`src/rtl/keccak_dom_pkg.sv`:
```
`default_nettype none
// ============================================================================
//  Module      : keccak_dom_pkg
//  Description : Shared constants, FSM encoding and helper functions for the
//                DOM-Keccak masking randomness source.
//                  LFSR_W            LFSR state width (128)
//                  SEED_W/SEED_WORDS TRNG seed word width and words per seed
//                  TAP_*             feedback taps of x^128+x^126+x^101+x^99+1
//                  rs_state_t        randomness source FSM states
//                  z_width()         Z word width for a given share count
//  Revision    : 1.0 - initial release
// ============================================================================
package keccak_dom_pkg;

    localparam int LFSR_W     = 128;
    localparam int SEED_W     = 32;
    localparam int SEED_WORDS = LFSR_W / SEED_W;

    // Fibonacci feedback taps, expressed as state bit indices.
    localparam int TAP_A = 127;
    localparam int TAP_B = 125;
    localparam int TAP_C = 100;
    localparam int TAP_D = 98;

    typedef enum logic [2:0] {
        ST_IDLE = 3'd0,
        ST_SEED = 3'd1,
        ST_WARM = 3'd2,
        ST_RUN  = 3'd3,
        ST_EXH  = 3'd4
    } rs_state_t;

    // One fresh bit per share pair per chi lane of the 5-bit sbox row.
    function automatic int z_width(input int shares);
        return ((shares * shares - shares) / 2) * 5;
    endfunction

endpackage
`default_nettype wire

```
`src/rtl/keccak_lfsr_advance.sv`:
```
`default_nettype none
// ============================================================================
//  Module      : keccak_lfsr_advance
//  Description : Combinational multi-step advance of the 128-bit Fibonacci
//                LFSR. Each step shifts toward the MSB and inserts
//                s[127]^s[125]^s[100]^s[98] at bit 0.
//                  StatexDI  in   128  current state
//                  StatexDO  out  128  state after STEPS single steps
//  Revision    : 1.0 - initial release
// ============================================================================
module keccak_lfsr_advance
    import keccak_dom_pkg::*;
#(
    parameter int STEPS = 50
) (
    input  logic [LFSR_W-1:0] StatexDI,
    output logic [LFSR_W-1:0] StatexDO
);

    always_comb begin : p_unroll
        logic [LFSR_W-1:0] w_state;
        w_state = StatexDI;
        for (int i = 0; i < STEPS; i++) begin
            w_state = {w_state[LFSR_W-2:0],
                       w_state[TAP_A] ^ w_state[TAP_B] ^ w_state[TAP_C] ^ w_state[TAP_D]};
        end
        StatexDO = w_state;
    end

endmodule
`default_nettype wire

```
`src/rtl/keccak_dom_rand_src.sv`:
```
`default_nettype none
// ============================================================================
//  Module      : keccak_dom_rand_src
//  Description : Fresh masking randomness for the DOM-masked Keccak chi layer.
//                A 128-bit LFSR is seeded from four TRNG words, warmed up, then
//                advanced Z_W steps for every Z word taken by the consumer.
//                A forced reseed is requested after RESEED_INTERVAL words.
//                  ClkxCI        in   1    clock, rising edge
//                  RstxRBI       in   1    asynchronous active-low reset
//                  SeedxDI       in   32   seed word from TRNG
//                  SeedValidxSI  in   1    seed word valid
//                  SeedReadyxSO  out  1    seed word accepted when valid
//                  ReseedxSI     in   1    reseed request (level)
//                  ZxDO          out  Z_W  randomness word (register slice)
//                  ZValidxSO     out  1    ZxDO valid
//                  ZReadyxSI     in   1    consumer takes ZxDO
//                  ReseedReqxSO  out  1    word budget exhausted, seed needed
//  Revision    : 1.0 - initial release
// ============================================================================
module keccak_dom_rand_src
    import keccak_dom_pkg::*;
#(
    parameter int SHARES          = 5,
    parameter int WARMUP_CYCLES   = 16,
    parameter int RESEED_INTERVAL = 4096,
    localparam int Z_W            = z_width(SHARES)
) (
    input  logic              ClkxCI,
    input  logic              RstxRBI,
    input  logic [SEED_W-1:0] SeedxDI,
    input  logic              SeedValidxSI,
    output logic              SeedReadyxSO,
    input  logic              ReseedxSI,
    output logic [Z_W-1:0]    ZxDO,
    output logic              ZValidxSO,
    input  logic              ZReadyxSI,
    output logic              ReseedReqxSO
);

    localparam int WU_W = (WARMUP_CYCLES > 0) ? $clog2(WARMUP_CYCLES + 1) : 1;
    localparam int OC_W = (RESEED_INTERVAL > 0) ? $clog2(RESEED_INTERVAL + 1) : 1;

    localparam logic [WU_W-1:0] c_WU_LAST  = WU_W'((WARMUP_CYCLES > 0) ? WARMUP_CYCLES - 1 : 0);
    localparam logic [OC_W:0]   c_OC_LIMIT = (OC_W + 1)'(RESEED_INTERVAL);
    localparam logic [1:0]      c_WC_LAST  = 2'(SEED_WORDS - 1);

    rs_state_t         r_state, w_state_nxt;
    logic [LFSR_W-1:0] r_lfsr,  w_lfsr_nxt;
    logic [1:0]        r_wcnt,  w_wcnt_nxt;
    logic [WU_W-1:0]   r_wucnt, w_wucnt_nxt;
    logic [OC_W-1:0]   r_ocnt,  w_ocnt_nxt;

    logic [LFSR_W-1:0] w_lfsr_adv;
    logic [LFSR_W-1:0] w_seed_mix;
    logic [1:0]        w_slot;
    logic              w_hs;
    logic [OC_W:0]     w_ocnt_sum;

    keccak_lfsr_advance #(
        .STEPS (Z_W)
    ) u_adv (
        .StatexDI (r_lfsr),
        .StatexDO (w_lfsr_adv)
    );

    // Seed words are XORed into their slot so a reseed mixes with the old
    // state instead of replacing it. After reset the state is zero, so the
    // first seeding is a plain load. IDLE and EXH always start at slot 0.
    assign w_slot     = (r_state == ST_SEED) ? r_wcnt : 2'd0;
    assign w_seed_mix = r_lfsr ^ ({{(LFSR_W - SEED_W){1'b0}}, SeedxDI} << {w_slot, 5'b0});

    assign w_hs       = (r_state == ST_RUN) && ZReadyxSI;
    assign w_ocnt_sum = {1'b0, r_ocnt} + (OC_W + 1)'(w_hs);

    // Output word is a plain slice of the state register.
    assign ZxDO = r_lfsr[Z_W-1:0];

    always_ff @(posedge ClkxCI or negedge RstxRBI) begin
        if (!RstxRBI) begin
            r_state <= ST_IDLE;
            r_lfsr  <= '0;
            r_wcnt  <= '0;
            r_wucnt <= '0;
            r_ocnt  <= '0;
        end else begin
            r_state <= w_state_nxt;
            r_lfsr  <= w_lfsr_nxt;
            r_wcnt  <= w_wcnt_nxt;
            r_wucnt <= w_wucnt_nxt;
            r_ocnt  <= w_ocnt_nxt;
        end
    end

    always_comb begin
        w_state_nxt  = r_state;
        w_lfsr_nxt   = r_lfsr;
        w_wcnt_nxt   = r_wcnt;
        w_wucnt_nxt  = r_wucnt;
        w_ocnt_nxt   = r_ocnt;
        SeedReadyxSO = 1'b0;
        ZValidxSO    = 1'b0;
        ReseedReqxSO = 1'b0;

        case (r_state)
            ST_IDLE, ST_EXH: begin
                SeedReadyxSO = 1'b1;
                ReseedReqxSO = (r_state == ST_EXH);
                if (SeedValidxSI) begin
                    w_lfsr_nxt  = w_seed_mix;
                    w_wcnt_nxt  = 2'd1;
                    w_state_nxt = ST_SEED;
                end
            end

            ST_SEED: begin
                SeedReadyxSO = 1'b1;
                if (SeedValidxSI) begin
                    if (r_wcnt == c_WC_LAST) begin
                        // An all-zero state would lock the LFSR up forever.
                        w_lfsr_nxt  = (w_seed_mix == '0) ? {{(LFSR_W - 1){1'b0}}, 1'b1}
                                                         : w_seed_mix;
                        w_wcnt_nxt  = 2'd0;
                        w_wucnt_nxt = '0;
                        w_ocnt_nxt  = '0;
                        w_state_nxt = (WARMUP_CYCLES == 0) ? ST_RUN : ST_WARM;
                    end else begin
                        w_lfsr_nxt = w_seed_mix;
                        w_wcnt_nxt = r_wcnt + 2'd1;
                    end
                end
            end

            ST_WARM: begin
                w_lfsr_nxt  = w_lfsr_adv;
                w_wucnt_nxt = r_wucnt + WU_W'(1);
                if (r_wucnt == c_WU_LAST) begin
                    w_ocnt_nxt  = '0;
                    w_state_nxt = ST_RUN;
                end
            end

            ST_RUN: begin
                ZValidxSO = 1'b1;
                if (w_hs) begin
                    w_lfsr_nxt = w_lfsr_adv;
                    w_ocnt_nxt = w_ocnt_sum[OC_W-1:0];
                end
                // A reseed request wins over budget exhaustion; the handshake
                // in the same cycle still completes.
                if (ReseedxSI) begin
                    w_wcnt_nxt  = 2'd0;
                    w_state_nxt = ST_SEED;
                end else if ((RESEED_INTERVAL != 0) && (w_ocnt_sum == c_OC_LIMIT)) begin
                    w_state_nxt = ST_EXH;
                end
            end

            default: begin
                w_state_nxt = ST_IDLE;
            end
        endcase
    end

endmodule
`default_nettype wire

```
`config.mk`:
```
export PLATFORM = ihp-sg13g2
export DESIGN_NAME = keccak_dom_rand_src
export DESIGN_NICKNAME = d
export VERILOG_FILES = /design/src/rtl/keccak_dom_pkg.sv /design/src/rtl/keccak_lfsr_advance.sv /design/src/rtl/keccak_dom_rand_src.sv
export SDC_FILE = /design/constraint.sdc
export NUM_CORES = 1
export LEC_CHECK = 0
export BUFFER_PORTS_ARGS = -buffer_cell sg13g2_buf_4
export CORE_AREA = 25 25 265 244
export CTS_CLUSTER_SIZE = 6
export DETAILED_ROUTE_END_ITERATION = 7
export DIE_AREA = 0 0 290 269
export MAX_ROUTING_LAYER = Metal4
export PLACE_DENSITY = 0.67
export SLEW_MARGIN = 10
export SYNTH_ARGS = -nofsm -noshare
export SYNTH_HDL_FRONTEND = slang
export SYNTH_SLANG_ARGS = --single-unit
```
`constraint.sdc`:
```
create_clock -name ClkxCI -period 3.23 [get_ports ClkxCI]
set_input_delay 0.646 -clock ClkxCI [delete_from_list [all_inputs] [get_ports ClkxCI]]
set_output_delay 0.646 -clock ClkxCI [all_outputs]
set_load 0.05 [all_outputs]
```
Yosys cells after proc, flatten, opt, wreduce, memory -nomap -nowiden
Index checks and enable logic that the tools add are counted.
{"block": "word_totals", "output_inout_bits": 53, "register_bits": 151, "word_cells": 218}
{"block": "op_classes", "eq_ne": 14, "add_sub_neg": 3, "mux": 30, "bitwise_logic": 151, "reduce_logical": 14, "n_shift": 1}
{"operator": "128-bit 2-to-1 mux", "n": 5}
{"operator": "128-bit one-hot mux with 4 select lines", "n": 1}
{"operator": "1-bit bitwise XOR", "n": 150}
{"operator": "128-bit logical NOT", "n": 1}
{"operator": "32-bit by 7-bit left shift with 128-bit output", "n": 1}
{"operator": "128-bit bitwise XOR", "n": 1}
{"operator": "13-bit 2-to-1 mux", "n": 4}
{"operator": "13-bit one-hot mux with 3 select lines", "n": 1}
{"operator": "3-bit 2-to-1 mux", "n": 6}
{"operator": "13-bit by 1-bit adder with 14-bit output", "n": 1}
{"operator": "14-bit by 13-bit == test with 1-bit output, second input constant", "n": 1}
{"operator": "3-bit one-hot mux with 4 select lines", "n": 1}
{"operator": "2-bit 2-to-1 mux", "n": 5}
{"operator": "5-bit 2-to-1 mux", "n": 2}
{"operator": "2-bit != test, second input constant", "n": 5}
{"operator": "5-bit one-hot mux with 2 select lines", "n": 1}
{"operator": "5-bit AND reduction", "n": 2}
{"operator": "4-bit AND reduction", "n": 2}
{"operator": "3-bit by 2-bit == test with 1-bit output, second input constant", "n": 2}
{"operator": "2-bit one-hot mux with 3 select lines", "n": 1}
{"operator": "3-bit nonzero test", "n": 2}
{"operator": "5-bit by 1-bit adder with 5-bit output, second input constant", "n": 1}
{"operator": "5-bit by 4-bit == test with 1-bit output, second input constant", "n": 1}
{"operator": "4-bit nonzero test", "n": 1}
{"operator": "other kinds (13)", "n": 15}

Longest topological paths before layout
{"block": "depth", "depth_word": 9, "mapped_depth": 12, "depth_no_buf": 8}

Cells and area by module
From an unflattened synthesis, not the netlist that was laid out.
{"block": "hier_totals", "hier_cells": 1866, "hier_area_um2": 23930.2}
{"mod": "keccak_dom_rand_src", "cells_each": 1680, "seq_area_each_um2": 7397.3, "area_per_inst_um2": 21796.5, "instances": 1}
{"mod": "keccak_lfsr_advance", "cells_each": 186, "seq_area_each_um2": 0.0, "area_per_inst_um2": 2133.7, "instances": 1}

Least setup slack after synthesis
Ideal clock, no wire load.
{"block": "synth_timing", "kind": "input to register", "from": "in SeedxDI[1]", "to": "reg r_lfsr[0]", "setup_time_ps": 117, "required_ps": 3113, "n_path_buf": 1, "slack_ps": 1437, "stages": 9, "arrival_ps": 1676, "path_cell_list": "buf_1 > xnor2_1 > nand3_1 > o21ai_1 > a22oi_1 > nor4_1 > nand4_1 > nor4_2 > a21o_1"}
{"block": "synth_via", "elab_chain_cells": 7}
{"item": "start, declared", "line": "keccak_dom_rand_src.sv:30", "rtl": "input logic [SEED_W-1:0] SeedxDI,"}
{"item": "32-bit by 7-bit left shift with 128-bit output", "line": "keccak_dom_rand_src.sv:70", "rtl": "assign w_seed_mix = r_lfsr ^ ({{(LFSR_W - SEED_W){1'b0}}, SeedxDI} << {w_slot, 5'b0});"}
{"item": "128-bit bitwise XOR", "line": "keccak_dom_rand_src.sv:70"}
{"item": "128-bit logical NOT", "line": "keccak_dom_rand_src.sv:120", "rtl": "w_lfsr_nxt = (w_seed_mix == '0) ? {{(LFSR_W - 1){1'b0}}, 1'b1}"}
{"item": "128-bit 2-to-1 mux", "line": "keccak_dom_rand_src.sv:120"}
{"item": "128-bit 2-to-1 mux", "line": "keccak_dom_rand_src.sv:118", "rtl": "if (r_wcnt == c_WC_LAST) begin"}
{"item": "128-bit 2-to-1 mux", "line": "keccak_dom_rand_src.sv:117", "rtl": "if (SeedValidxSI) begin"}
{"item": "128-bit one-hot mux with 4 select lines", "line": "keccak_dom_rand_src.sv:104", "rtl": "case (r_state)"}
{"item": "end signal, assigned", "line": "keccak_dom_rand_src.sv:87", "rtl": "r_lfsr <= w_lfsr_nxt;"}
{"item": "end, declared", "line": "keccak_dom_rand_src.sv:48", "rtl": "logic [LFSR_W-1:0] r_lfsr, w_lfsr_nxt;"}
Every way passes these cells. The select of a mux whose other input is x is not followed.
A chain may end at the register's enable or synchronous reset.

Worst setup path in the final report
{"block": "layout_timing", "from": "reg r_wcnt[0]", "to": "reg r_lfsr[0]"}
{"block": "layout_via", "elab_chain_cells": 8}
{"item": "start, declared", "line": "keccak_dom_rand_src.sv:49", "rtl": "logic [1:0] r_wcnt, w_wcnt_nxt;"}
{"item": "start signal, assigned", "line": "keccak_dom_rand_src.sv:88", "rtl": "r_wcnt <= w_wcnt_nxt;"}
{"item": "2-bit 2-to-1 mux", "line": "keccak_dom_rand_src.sv:69", "rtl": "assign w_slot = (r_state == ST_SEED) ? r_wcnt : 2'd0;"}
{"item": "32-bit by 7-bit left shift with 128-bit output", "line": "keccak_dom_rand_src.sv:70"}
{"item": "128-bit bitwise XOR", "line": "keccak_dom_rand_src.sv:70"}
{"item": "128-bit logical NOT", "line": "keccak_dom_rand_src.sv:120"}
{"item": "128-bit 2-to-1 mux", "line": "keccak_dom_rand_src.sv:120"}
{"item": "128-bit 2-to-1 mux", "line": "keccak_dom_rand_src.sv:118"}
{"item": "128-bit 2-to-1 mux", "line": "keccak_dom_rand_src.sv:117"}
{"item": "128-bit one-hot mux with 4 select lines *", "line": "keccak_dom_rand_src.sv:104"}
Mark *: on every way between the ends. The rest lies on a longest branch, timed or not. The select of a mux whose other input is x is not followed.

==> results by group <==
Finish
  • Multi-input gate area: 0.0140 sq mm
  • Commonest non-fill, non-tap cell in the layout: a21oi_1
  • Filler instances: 3011
  • Commonest non-fill, non-tap cells in the layout: a21oi_1 (264), o21ai_1 (243), buf_1 (241)
  • Area taken by flip-flops and latches: 0.00740 sq mm
  • Final non-filler cell total: 1938
  • Area delta synth->final: 7.00%
  • ANT cells: 0
  • Nets: 1968
  • Share of cells above drive strength 1: 8.62%

Route
  • Wire per inst: 37.1 um
  • # DRC: 0
  • Routed wl Metal3: 35100 um
  • Drt total wl: 71900 um
  • Total iterations of the first detailed-routing run: 5
  • Detailed-route via count: 14300
  • Iteration-0 DRC Markers: 1300
  • Metal2 WL: 29900 um
  • Metal4 wire len: 6960 um
  • Vias per cell: 7.39
  • Antenna-violating nets left: 0

CTS
  • Worst-path clk slew: 0.03 ns
  • Maximum buffer depth of the clock tree: 3
  • TritonCTS Sinks: 151
  • CTS Buf Count: 49
  • Number of setup buffers added after CTS: 0
  • TritonCTS clock tree: done
  • Post-cts repair resize count: 0
  • Worst skew pair latency: 0.38 ns
  • CTS root buf: buf_8
  • Hold_buf cts: 0
  • H-Tree Depth: 5

Synthesis
  • Post-synthesis sequential area ratio: 30.2%
  • Multiplexer share of the synthesized area: 0.444%
  • Syn Area/Cell: 12.8 sq um
  • XOR/XNOR Fraction of Synth Area: 10.7%
  • Synth top area share: 30.2%
  • Number of warnings issued by yosys: 1
  • Synth area leader: dfrbpq_1
  • Unique masters post-synth: 33
  • Simple-Gate Fraction of Synth Area: 18.5%
  • Main combinational cell family by area after synthesis: compound AO/OA/AOI/OAI gates
  • Cell area after synthesis: 0.0245 sq mm
  • Post-Synthesis Cells: 1910
  • Compound-gate portion of the synthesized area: 27.6%
  • Synth area leaders: dfrbpq_1 (30%), a21oi_1 (9.8%), buf_1 (9.5%)
  • #FFs+latches synth: 151
  • Syn_nets: 1947

Outcome
  • Failing checks: fanout limit
  • Outcome: finished with violations

Hold path
  • Worst hold-check path type: register to register

Global routing
  • Vias in the first global route: 13700
  • Gr ovfl total: 0
  • First-pass GRT wire length: 106000 um
  • Gr usage total: 16.4%
  • Pin count of the biggest net entering global routing: 17
  • Initial antenna violation count: 0

Timing
  • # setup viols final: 0
  • Final Hold Fails: 0
  • Crit share post-route: 72.0%
  • Final Max Tran Viols: 0
  • Clk_skew: 0.0122 ns
  • Relative slew slack: 81.6%
  • Unrepaired setup endpoints after global routing: false
  • Max-fanout violation count: 1
  • Achievable Freq: 430 MHz
  • Worst hold slack: 0.289 ns
  • Worst-Margin Slew: 0.461 ns
  • Setup TNS: 0 ns
  • Crit path time final: 2.33 ns

Power and ir drop
  • Net Sw Frac: 43.3%
  • Switch Pwr: 5.73 mW
  • Sequential power share: 37.5%
  • Total Power: 13.2 mW
  • PD cells: 504 mW/mm^2
  • Static Leak: 1740 nW
  • Internal power: 7.49 mW
  • Worst vdd ir: 0.0115 V
  • Logic pwr share: 45.9%
  • Power share of the clock group: 16.6%

Placement
  • Post-DP HPWL: 56800 um
  • Number of port buffers: 89
  • Global placer's final weighted congestion: 0.716
  • Dpl cells: 1880

Worst setup path
  • Critical Path End Type: register
  • Crit-path leading delay family: simple AND/OR/NAND/NOR gates
  • Buffers and inverters on the worst path: 4
  • Crit Path Max Fanout: 8
  • Critical path's most frequent cell: buf_1
  • Data arrival, critical path: 2.59 ns
  • Worst Path Required: 3.50 ns
  • CP max-delay cell: nor4_2
  • Critical path type: register to register
  • CP Launch Type: register
  • Crit-path cells: buf_1 -> inv_1 -> nor4_2 -> buf_1 -> buf_1 -> a22oi_1 -> nor4_1 -> nand4_1 -> nor4_2 -> a21o_1
  • Slowest Stage Delay on Critical Path: 0.32 ns

Die
  • Core box area: 0.0516 sq mm
  • Die Area: 0.0780 sq mm
  • Die width: 290 um
  • Die Span Y: 269 um
  • Initial Util: 47.5%
  • # IOs: 90
  • Number of tapcells: 0
  • Core Rows: 57

Job
  • Max-Cap Viols: 0
[layout make-up]
| cell class | instances | share of cell area, % |
|---|---|---|
| clock inverters | 9 | 0.187 |
| multi-input cells | 1374 | 53.5 |
| inverters | 14 | 0.297 |
| clock buffers | 49 | 5.73 |
| flip-flops and latches | 151 | 28.2 |
| repair buffers | 341 | 12.1 |
[worst reg2reg max path: cells and delay by family (launching register included)]
kind | cells | stage delay (ns)
and+or+nand+nor | 4 | 0.98
buffers and inverters | 4 | 0.77
AOI/OAI and AO/OA | 2 | 0.23
DFF | 1 | 0.22
[through the flow]
step / setup WS, ns / area [sq um] / util, %
floorplan: 1.44 / 24500 / -
CTS: 0.983 / 26200 / 50.9
finish: 0.904 / 26200 / 50.9
global route: 0.773 / 26200 / 50.9
global placement: 0.994 / 24700 / 47.9
detailed placement: 0.960 / 24700 / 47.9
[flip-flops by register name (all words and copies together) (netlist names)]
name	cells
r_ocnt	13
r_wcnt	2
r_state	3
r_wucnt	5
r_lfsr	128
[cells by family after synthesis]
kind of cell / Yosys count
AOI/OAI and AO/OA: 687
buffers and inverters: 385
muxes: 6
DFF: 151
and+or+nand+nor: 500
xor gates and xnor gates: 181
[synth_stat cells (all sizes together)]
cell,number
a21o,122
a21oi,264
a22oi,58
and2,9
and3,1
and4,1
buf,371
dfrbpq,151
inv,14
mux2,6
nand2,59
nand2b,19
nand3,218
nand3b,18
nand4,16
nor2,113
nor2b,6
nor3,12
nor4,21
o21ai,243
or2,4
or4,3
xnor2,127
xor2,54
[per-layer routing]
metal | vias up | part of all wire, % | track usage (%)
Metal5 | - | 0 | -
Metal4 | 0 | 9.7 | 0.857
Metal3 | 936 | 49 | 20.7
Metal2 | 6693 | 42 | 26.4
Metal1 | 6684 | - | -
[final timing paths]
| path | from | to | slack [ns] | cells after the start |
|---|---|---|---|---|
| setup reg to reg | r_wcnt[0]$_DFFE_PN0P_ | r_lfsr[0]$_DFFE_PN0P_ | 0.90 | 10 |
| max in group asynchronous | RstxRBI | r_lfsr[123]$_DFFE_PN0P_ | 1.94 | 4 |
| setup / recovery | r_wcnt[0]$_DFFE_PN0P_ | r_lfsr[0]$_DFFE_PN0P_ | 0.90 | 10 |
| hold reg to reg | r_ocnt[12]$_DFFE_PN0P_ | r_ocnt[12]$_DFFE_PN0P_ | 0.29 | 1 |
| hold / removal | r_ocnt[12]$_DFFE_PN0P_ | r_ocnt[12]$_DFFE_PN0P_ | 0.29 | 1 |
| min in group asynchronous | RstxRBI | r_wucnt[1]$_DFFE_PN0P_ | 0.59 | 2 |
[power groups by stage]
stage | Combinational (mW) | Sequential, mW | Clock (mW)
2_1_floorplan | 5.22 | 3.79 | 0
5_1_grt | 6.54 | 5.04 | 2.29
4_1_cts | 5.95 | 4.91 | 2.19
3_5_place_dp | 5.91 | 4.93 | 0
3_3_place_gp | 5.83 | 4.90 | 0
6_report | 6.07 | 4.96 | 2.20
(Power assumes the default switching activity.)
